File: config.mk
export PLATFORM = ihp-sg13g2
export DESIGN_NAME = release_coordinator
export DESIGN_NICKNAME = d
export VERILOG_FILES = /design/src/rtl/release_pkg.sv /design/src/rtl/lane_hit_encoder.sv /design/src/rtl/release_coordinator.sv
export SDC_FILE = /design/constraint.sdc
export NUM_CORES = 1
export LEC_CHECK = 0
export ABC_CLOCK_PERIOD_IN_PS = 2150
export BUFFER_PORTS_ARGS = -buffer_cell sg13g2_buf_2
export CAP_MARGIN = 20
export CORE_AREA = 20 20 176 179
export DETAILED_ROUTE_END_ITERATION = 16
export DIE_AREA = 0 0 196 199
export HOLD_SLACK_MARGIN = 0.05
export PLACE_DENSITY = 0.72
export RECOVER_POWER = 100
export SLEW_MARGIN = 20
export SYNTH_ARGS = -nofsm -noshare
export SYNTH_HDL_FRONTEND = slang
export SYNTH_SLANG_ARGS = --single-unit
File: constraint.sdc
create_clock -name clk -period 2.15 [get_ports clk]
set_input_delay 0.1075 -clock clk [delete_from_list [all_inputs] [get_ports clk]]
set_output_delay 0.1075 -clock clk [all_outputs]
set_load 0.01 [all_outputs]
File: src/rtl/release_pkg.sv
// Shared types and defaults for the release coordinator.
// Encodes the controller states and the default serial-number width.
package release_pkg;

    typedef enum logic [1:0] {
        IDLE  = 2'd0,
        RUN   = 2'd1,
        DONE  = 2'd2,
        ERROR = 2'd3
    } rc_state_t;

    localparam int unsigned SN_WIDTH_DEFAULT = 32;

endpackage

File: src/rtl/lane_hit_encoder.sv
// Classifies the per-lane "next is stored" claims.
// The outputs are: any claim, more than one claim, and the claim vector when it is one-hot.
module lane_hit_encoder #(
    parameter int unsigned NUM_LANES = 4
) (
    input  logic [NUM_LANES-1:0] hits,
    output logic                 any_hit,
    output logic                 multi_hit,
    output logic [NUM_LANES-1:0] onehot
);

    logic seen;

    always_comb begin
        any_hit   = |hits;
        multi_hit = 1'b0;
        seen      = 1'b0;
        for (int unsigned i = 0; i < NUM_LANES; i++) begin
            if (hits[i]) begin
                if (seen) begin
                    multi_hit = 1'b1;
                end
                seen = 1'b1;
            end
        end
        onehot = multi_hit ? '0 : hits;
    end

endmodule

File: src/rtl/release_coordinator.sv
// In-order release controller. It owns the global `next` serial and pulses release
// to the single lane that holds `next`. It also flags completion, stalls and conflicting claims.
module release_coordinator
    import release_pkg::*;
#(
    parameter int unsigned NUM_LANES   = 4,
    parameter int unsigned SN_WIDTH    = SN_WIDTH_DEFAULT,
    parameter int unsigned STALL_LIMIT = 1024
) (
    input  logic                 clk,
    input  logic                 resetn,
    input  logic                 start,
    input  logic [SN_WIDTH-1:0]  total_count,
    input  logic [NUM_LANES-1:0] lane_next_in_storage,
    output logic [NUM_LANES-1:0] lane_release,
    output logic [SN_WIDTH-1:0]  next,
    output logic [SN_WIDTH-1:0]  released_count,
    output logic                 last_processed,
    output logic                 busy,
    output logic                 error,
    output logic                 timeout
);

    localparam int unsigned STALL_W = $clog2(STALL_LIMIT + 1);

    rc_state_t            state_q, state_d;
    logic [SN_WIDTH-1:0]  next_q, next_d;
    logic [SN_WIDTH-1:0]  count_q, count_d;
    logic [SN_WIDTH-1:0]  limit_q, limit_d;
    logic [STALL_W-1:0]   stall_q, stall_d;
    logic                 last_q, last_d;
    logic                 error_q, error_d;
    logic                 timeout_q, timeout_d;

    logic                 any_hit;
    logic                 multi_hit;
    logic [NUM_LANES-1:0] onehot;

    lane_hit_encoder #(
        .NUM_LANES(NUM_LANES)
    ) u_hit_enc (
        .hits      (lane_next_in_storage),
        .any_hit   (any_hit),
        .multi_hit (multi_hit),
        .onehot    (onehot)
    );

    always_comb begin
        state_d      = state_q;
        next_d       = next_q;
        count_d      = count_q;
        limit_d      = limit_q;
        stall_d      = stall_q;
        last_d       = last_q;
        error_d      = error_q;
        timeout_d    = timeout_q;
        lane_release = '0;

        unique case (state_q)
            IDLE, DONE: begin
                if (start) begin
                    limit_d = total_count;
                    next_d  = '0;
                    count_d = '0;
                    stall_d = '0;
                    if (total_count == '0) begin
                        last_d  = 1'b1;
                        state_d = DONE;
                    end else begin
                        last_d  = 1'b0;
                        state_d = RUN;
                    end
                end
            end
            RUN: begin
                if (multi_hit) begin
                    error_d = 1'b1;
                    state_d = ERROR;
                end else if (any_hit) begin
                    lane_release = onehot;
                    next_d       = next_q + SN_WIDTH'(1);
                    count_d      = count_q + SN_WIDTH'(1);
                    stall_d      = '0;
                    // The check uses next+1 so a limit of 2^SN_WIDTH-1 finishes before `next` wraps.
                    if (next_d == limit_q) begin
                        last_d  = 1'b1;
                        state_d = DONE;
                    end
                end else begin
                    if (stall_q != STALL_W'(STALL_LIMIT)) begin
                        stall_d = stall_q + STALL_W'(1);
                    end
                    if (stall_q >= STALL_W'(STALL_LIMIT - 1)) begin
                        timeout_d = 1'b1;
                    end
                end
            end
            ERROR: begin
            end
            default: begin
                state_d = IDLE;
            end
        endcase
    end

    always_ff @(posedge clk or negedge resetn) begin
        if (!resetn) begin
            state_q   <= IDLE;
            next_q    <= '0;
            count_q   <= '0;
            limit_q   <= '0;
            stall_q   <= '0;
            last_q    <= 1'b0;
            error_q   <= 1'b0;
            timeout_q <= 1'b0;
        end else begin
            state_q   <= state_d;
            next_q    <= next_d;
            count_q   <= count_d;
            limit_q   <= limit_d;
            stall_q   <= stall_d;
            last_q    <= last_d;
            error_q   <= error_d;
            timeout_q <= timeout_d;
        end
    end

    assign next           = next_q;
    assign released_count = count_q;
    assign last_processed = last_q;
    assign busy           = (state_q == RUN);
    assign error          = error_q;
    assign timeout        = timeout_q;

endmodule

==> results.ini, run 1 <==
[floorplanning]
dieArea_um2 = 39000
initial_core_util_pct = 49.4
die_h_um = 199
coreArea_um2 = 24100
chipWidth_um = 196
io_pins = 111
rows = 41
well_tap_count = 0

[logic_synthesis]
syn-cell-area_um2 = 11900
synth.top_cells.by_area = dfrbpq_1 46%, o21ai_1 6.7%, mux2_1 5.5%
synth_fp_nets = 788
ys.flop_type = dfrbpq_1
ys_warn_count = 1
syn-mean-instance-area_um2 = 15.9
ys_ff_latch = 112
synth_cells = 749
synth-seq-area-share_pct = 46.1
yosys.area.top_type = dfrbpq_1
synth_top_area_share_pct = 46.1
synth_cell_types = 31

[clock_network]
cts_made_buffers = 17
htreeDepth = 4
cts_buffer_depth = 2
clk_latency_ns = 0.30
cts.clk_slew.worst_paths_ns = 0.03
cts_tree = built
clock_sinks = 112
cts_root_buf = buf_8

[route]
wirelength_um = 27400
ant_nets = 0
vias_per_cell = 6.55
routed_wire_length_per_instance_um = 29.1
vias = 6154
drtIter0Drc = 346
first_pass_iters = 5
post-route-drc-count = 0

[setup_path]
cp_slowest_stage_delay_ns = 0.32
endpoint_kind = register
worstPathArrival_ns = 2.19
cp_num_buf_inv = 0
reg2reg_from = next[19]
critPathSlowestCell = nand4_1
path_delay_family = simple AND/OR/NAND/NOR gates
setup.worst_path.start_class = register
r2r-end = last_processed
path_cells = nand4_1 > nor4_1 > nand4_1 > mux2_1 > nand4_1 > or4_1 > or4_1 > a22oi_1
rrSetupSlack_ns = 0.13
required_ns = 2.32
crit_top_cell = nand4_1
cp.depth = 8
path_max_fanout = 7
crit_type = reg -> reg
rr_worst_depth = 8

[pwr]
ir_worst_vdd_mv = 3.67
cellLeakagePower_nw = 696
p_per_area_nw_per_um2 = 349
power.total_w = 0.00499

[min_path]
worstHoldEndpoint = stall_q[1]
hold_start = lane_next_in_storage[0]
min_path_cells = 5
hold_path.class = in -> reg

[timing]
worst_clock_skew_ns = 0.00568
drv_fanout = 1
slew_headroom_pct = 87.3
rsz0062_at_grt = no
fin_tns_setup_ns = 0
slew_viol_final = 0
fin_crit_ns = 2.02
postLayoutSetupSlackWorst_ns = 0.131
tightest_slew_ns = 0.319
final-hold-violation-count = 0
fmax_mhz = 495
post-route-period-util_pct = 93.9
setup_viol = 0

[global_routing]
overflow = 0
grt_pass1_wl_um = 42600
grt_max_degree = 17
antenna_found_initial = 0
first_global_vias = 6219
grt_use_total_pct = 9.36

[final_layout]
num_antenna_cells = 0
stdcell_count = 939
syn_to_final_growth_pct = 20.1
drive_above_1_share_pct = 6.92
final_util_pct = 59.3
nets = 980

[placement]
finalWeightedCongestion = 0.544
dpl_worst_slack_ns = 0.0368
port_buffers = 110
dp_cells = 883
dp_hpwl_um = 21500

[status]
run_status = finished with violations
violations = max-fanout violations

[run]
maxCapViolations = 0

[synth_stat cells (all sizes together) (19+ instances only)]
cell / number
o21ai: 88
nand4: 30
nor4: 25
inv: 22
dfrbpq: 112
buf: 63
mux2: 36
nand2: 51
nand3: 34
xnor2: 32
a21oi: 33
a21o: 27
nor3: 30
and2: 19
nor2: 59
[per-layer routing]
metal   share of wire (%)  vias up  wire length, um  global-route usage [%]
Metal1                  -     3105                -                       -
Metal2                 52     2882            14200                    23.6
Metal3                 44      165            12100                    14.7
Metal4                3.6        2              982                   0.322
Metal5              0.073        -               20                       0
[area by class of cell]
type | count | area (um2)
Clock buffer | 17 | 749
Fill cell | 1308 | 9820
Multi-Input combinational cell | 552 | 5820
Sequential cell | 112 | 5490
Timing Repair Buffer | 236 | 2100
Inverter | 22 | 120
[cell families after synthesis]
kind of cell / share of synthesized area (%)
XOR/XNOR: 6.10
AO/OA/AOI/OAI: 12.9
buffers and inverters: 5.25
AND/OR/NAND/NOR: 24.1
multiplexers: 5.49
flip-flops: 46.1
[state kept, by name, summed over array words and instances (netlist names)]
signal	count
error	1
last_processed	1
limit_q	32
next	32
released_count	32
stall_q	11
state_q	2
timeout	1
[stage by stage]
stage / area (um2) / hold slack [ns]
final: 14300 / 0.150
after global routing: 14300 / 0.161
after CTS: 14300 / 0.133
after detailed placement: 13000 / 0.281
after global placement: 13000 / 0.277
after floorplan: 11900 / 0.203
[worst max path at each step]
stage              from             end  slack [ns]
6_report       next[19]  last_processed        0.13
5_1_grt        next[19]  last_processed       0.008
4_1_cts         next[3]  last_processed        0.02
3_5_place_dp    next[3]  last_processed        0.04
3_3_place_gp    next[3]  last_processed        0.17
2_1_floorplan   next[9]  last_processed        0.29
[report_power, final]
part           internal, W  switching [W]  total (W)
Clock              0.00111       0.000581    0.00170
Combinational     0.000165       0.000145   0.000310
Sequential         0.00293      0.0000586    0.00298
Total              0.00420       0.000785    0.00499
[worst min-delay path, delay by kind of cell]
kind            cells  cell delay [ns]
compound gates      1             0.05
simple gates        3             0.19
buf+inv             1             0.06
[cell usage in the layout (no fill, tap or decap), types with 22 or more instances in the layout]
cell and instances:
nand3_1 34, dlygate4sd3_1 34, buf_1 163, nand4_1 30, inv_1 22, dfrbpq_1 112, buf_2 37, nor2_1 58
a21oi_1 33, nand2_1 51, mux2_1 36, a21o_1 27, nor3_1 28, xnor2_1 32, o21ai_1 88
[what timing repair did]
item	in CTS	in global routing
setup buffers	0	5
gates resized for setup	0	8
endpoints found under the setup margin	0	3
endpoints found under the hold margin	34	0
hold buffers	34	0
Power figures use the tool's default switching activity.
==> inputs of run 2 (changes only) <==
--- a/config.mk
+++ b/config.mk
@@ -9,9 +9,11 @@
 export BUFFER_PORTS_ARGS = -buffer_cell sg13g2_buf_2
 export CAP_MARGIN = 20
 export CORE_AREA = 20 20 176 179
+export CTS_CLUSTER_SIZE = 5
 export DETAILED_ROUTE_END_ITERATION = 16
 export DIE_AREA = 0 0 196 199
 export HOLD_SLACK_MARGIN = 0.05
+export MAX_ROUTING_LAYER = Metal4
 export PLACE_DENSITY = 0.72
 export RECOVER_POWER = 100
 export SLEW_MARGIN = 20
==> results.ini, run 2 (synthesized netlist as in run 1, its figures left out) <==
[status]
run_status = finished with violations
violations = max-fanout violations

[final_layout]
final_common_cell = buf_1
syn_to_final_growth_pct = 20.1
drive_above_1_share_pct = 6.92
nets = 980
stdcell_count = 939
fillCellCount = 1308
stdcell_area_um2 = 14300
final_cell_mix = 163 x buf_1, 112 x dfrbpq_1, 88 x o21ai_1
num_antenna_cells = 0

[placement]
dp_hpwl_um = 21500
dp_cells = 883
place_area_um2 = 13000
port_buffers = 110
finalWeightedCongestion = 0.677

[timing]
tightest_slew_ns = 0.326
fmax_mhz = 489
final-hold-violation-count = 0
slew_viol_final = 0
slew_headroom_pct = 87.0
worst_clock_skew_ns = 0.00513
setup_viol = 0
post-route-period-util_pct = 95.2
rsz0062_at_grt = no
fin_crit_ns = 2.05
fin_tns_setup_ns = 0
drv_fanout = 1

[global_routing]
antenna_found_initial = 0
grt_use_total_pct = 13.1
overflow = 0
first_global_vias = 6261
grt_max_degree = 17
grt_pass1_wl_um = 42700

[clock_network]
cts.clk_slew.worst_paths_ns = 0.03
cts_buffer_depth = 2
clock_sinks = 112
cts_root_buf = buf_8
cts_tree = built
clk_latency_ns = 0.30
htreeDepth = 4
cts_made_buffers = 17

[route]
wl_metal3_um = 12300
post-route-drc-count = 0
wirelength_um = 27300
drtIter0Drc = 391
top_layer = Metal4
dr_wl_metal4_um = 1190
ant_nets = 0
first_pass_iters = 5
vias = 6228
routed_wire_length_per_instance_um = 29.1
vias_per_cell = 6.63
metal2_length_um = 13800

[floorplanning]
die_h_um = 199
dieArea_um2 = 39000
well_tap_count = 0
coreArea_um2 = 24100
io_pins = 111
rows = 41
chipWidth_um = 196
initial_core_util_pct = 49.4

[setup_path]
crit_type = reg -> reg
setup.worst_path.start_class = register
path_cells = nand4_1 > nor4_1 > nand4_1 > mux2_1 > nand4_1 > or4_1 > or4_1 > a22oi_1
cp_slowest_stage_delay_ns = 0.33
endpoint_kind = register
crit_top_cell = nand4_1
required_ns = 2.32
path_max_fanout = 7
critPathSlowestCell = nand4_1
worstPathArrival_ns = 2.22

[pwr]
p_comb_share_pct = 6.2
internal_power_w = 0.00420
cellLeakagePower_nw = 696
ir_worst_vdd_mv = 3.68
p_per_area_nw_per_um2 = 350
switching_power_w = 0.000787
p_seq_share_pct = 59.8
switching_share_pct = 15.8
power_frac_clock_pct = 34.0

[min_path]
hold_path.class = in -> reg

[run]
maxCapViolations = 0

run 2: cell counts in the layout (fill, tap and decap cells not counted):
Identical to the previous run, type by type.
run 2: power by group through the flow:
stage / logic [W] / clock network [W] / registers, W
after global routing: 0.000338 / 0.00179 / 0.00299
after floorplan: 0.000153 / 0 / 0.00299
after CTS: 0.000315 / 0.00173 / 0.00298
after detailed placement: 0.000276 / 0 / 0.00301
final: 0.000310 / 0.00170 / 0.00298
after global placement: 0.000268 / 0 / 0.00300
run 2: per-layer routing:
layer / GRT usage, % / vias up
Metal1: - / 3104
Metal2: 23.7 / 2954
Metal3: 14.7 / 170
Metal4: 0.322 / 0
Metal5: - / -
run 2: stage by stage:
step                utilization (%)  power (W)  hold slack, ns  setup slack [ns]
finish                         59.3    0.00499           0.152             0.104
detailed placement             54.0    0.00328           0.281            0.0368
global placement               54.0    0.00327           0.277             0.169
floorplan                         -    0.00315           0.203             0.291
CTS                            59.4    0.00502           0.133            0.0203
global route                   59.3    0.00512           0.162           0.00681
run 2: cell type report:
class | count | area (um2) | area share, %
multi-input combinational | 552 | 5820 | 40.8
clock buffer | 17 | 749 | 5.25
sequential | 112 | 5490 | 38.4
inverter | 22 | 120 | 0.839
timing repair buffer | 236 | 2100 | 14.7
run 2: what timing repair did:
action	CTS	global route
endpoints found under the setup margin	0	3
endpoints found under the hold margin	34	0
resized for setup	0	8
hold buffers	34	0
setup buffers	0	5
run 2: final timing paths:
check | from | to | slack (ns) | cells after the start
min in group asynchronous | resetn | stall_q[8] | 0.50 | 2
hold / removal | lane_next_in_storage[0] | stall_q[1] | 0.15 | 5
setup reg to reg | next[19] | last_processed | 0.10 | 8
setup / recovery | next[19] | last_processed | 0.10 | 8
hold reg to reg | timeout | timeout | 0.29 | 1
max in group asynchronous | resetn | limit_q[7] | 0.99 | 5
run 2: worst max-delay path: cells and delay by family, from the launching register on:
family | cells | cell delay, ns
flip-flops | 1 | 0.25
multiplexers | 1 | 0.19
AND/OR/NAND/NOR | 6 | 1.39
AO/OA/AOI/OAI | 1 | 0.09
==> inputs of run 3 (changes only) <==
==> constraint.sdc (replaced) <==
create_clock -name clk -period 2.15 [get_ports clk]
set_input_delay 0.3225 -clock clk [delete_from_list [all_inputs] [get_ports clk]]
set_output_delay 0.3225 -clock clk [all_outputs]
set_load 0.01 [all_outputs]
==> results.ini, run 3 (synthesized netlist as in run 1, its figures left out) <==
[status]
run_status = finished with violations
violations = max-fanout violations

[floorplanning]
rows = 41
io_pins = 111
dieArea_um2 = 39000
chipWidth_um = 196
initial_core_util_pct = 49.4
well_tap_count = 0
coreArea_um2 = 24100
die_h_um = 199

[global_routing]
antenna_found_initial = 0
first_global_vias = 6173
overflow = 0
grt_use_total_pct = 12.9
grt_max_degree = 17
grt_pass1_wl_um = 41900

[run]
maxCapViolations = 0

[final_layout]
syn_to_final_growth_pct = 15.8
nets = 953
final_cell_mix = 164 x buf_1, 112 x dfrbpq_1, 88 x o21ai_1
num_antenna_cells = 0
drive_above_1_share_pct = 7.35
stdcell_area_um2 = 13800
final_common_cell = buf_1
fillCellCount = 1374

[route]
ant_nets = 0
vias = 6144
drtIter0Drc = 340
first_pass_iters = 5
dr_wl_metal4_um = 1230
vias_per_cell = 6.74
wirelength_um = 27100
metal2_length_um = 13700
post-route-drc-count = 0
routed_wire_length_per_instance_um = 29.7
wl_metal3_um = 12200

[timing]
setup_viol = 0
slew_viol_final = 0
fin_crit_ns = 2.01
worst_clock_skew_ns = 0.00519
slew_headroom_pct = 87.1
whs_ns = 0.201
tightest_slew_ns = 0.325
post-route-period-util_pct = 93.6
final-hold-violation-count = 0
fmax_mhz = 497
drv_fanout = 1

[clock_network]
clk_latency_ns = 0.31
htreeDepth = 4
cts_buffer_depth = 2
postCtsHoldBufs = 0
cts_root_buf = buf_8
cts_tree = built
clock_sinks = 112
cts.clk_slew.worst_paths_ns = 0.03
cts_made_buffers = 17

[setup_path]
startpoint = next[0]
required_ns = 2.32
endpoint_kind = register
reg2reg_from = next[0]
path_max_fanout = 8
setup.worst_path.start_class = register
rrSetupSlack_ns = 0.14
worstPathArrival_ns = 2.19
crit_type = reg -> reg
crit_path_end = last_processed
r2r-end = last_processed
rr_worst_depth = 9

[placement]
place_area_um2 = 13100
dp_hpwl_um = 21500
port_buffers = 110
finalWeightedCongestion = 0.684

[pwr]
ir_worst_vdd_mv = 7.29
p_per_area_nw_per_um2 = 360
cellLeakagePower_nw = 706

[min_path]
hold_path.class = in -> reg

## run 3: cell types whose count changed in the layout (fill, tap and decap cells not counted), sizes merged
cell	change
buf	+7
dlygate4sd3	-34
## run 3: how the worst min path moves through the flow
stage	from	end	cells after the start
6_report	total_count[29]	limit_q[29]	3
5_1_grt	total_count[19]	limit_q[19]	2
4_1_cts	total_count[29]	limit_q[29]	3
3_5_place_dp	timeout	timeout	1
3_3_place_gp	timeout	timeout	1
2_1_floorplan	stall_q[8]	stall_q[8]	1
## run 3: where the power goes
part           switching [W]  total (W)  internal (W)
Combinational       0.000139   0.000271      0.000132
Sequential         0.0000566    0.00298       0.00293
Clock               0.000589    0.00170       0.00112
## run 3: area by class of cell
type	count	area, um2	area share, %
multi-input combinational	552	5800	42.1
clock buffer	17	749	5.44
inverter	22	120	0.869
timing repair buffer	209	1620	11.8
sequential	112	5490	39.8
## run 3: repair_timing
action,CTS,global route
endpoints found under the setup margin,0,3
resized for setup,0,2
setup buffers,0,8
## run 3: layer usage
layer   track usage (%)  part of all wire (%)  vias to the layer above
Metal5                -                     0                        -
Metal2             23.3                    51                     2882
Metal4            0.138                   4.5                        0
Metal1                -                     -                     3040
Metal3             14.7                    45                      222
## run 3: through the flow
step | TNS, ns | utilization, % | setup WS [ns] | total power (W) | instances
global placement | 0 | 54.1 | 0.137 | 0.00327 | 887
detailed placement | 0 | 54.1 | 0.0333 | 0.00328 | 887
floorplan | 0 | - | 0.291 | 0.00315 | 749
global route | -0.0183 | 57.2 | -0.0183 | 0.00508 | 912
finish | 0 | 57.2 | 0.137 | 0.00496 | 912
CTS | 0 | 57.3 | 0.00106 | 0.00498 | 904
## run 3: critical path, cell delays in order (launching register included)
cell	delay, ns
dfrbpq_1	0.21
buf_1	0.17
and4_1	0.24
nand3_1	0.17
mux2_1	0.17
nor4_1	0.20
nand4_1	0.16
or4_1	0.27
or4_1	0.21
a22oi_1	0.08
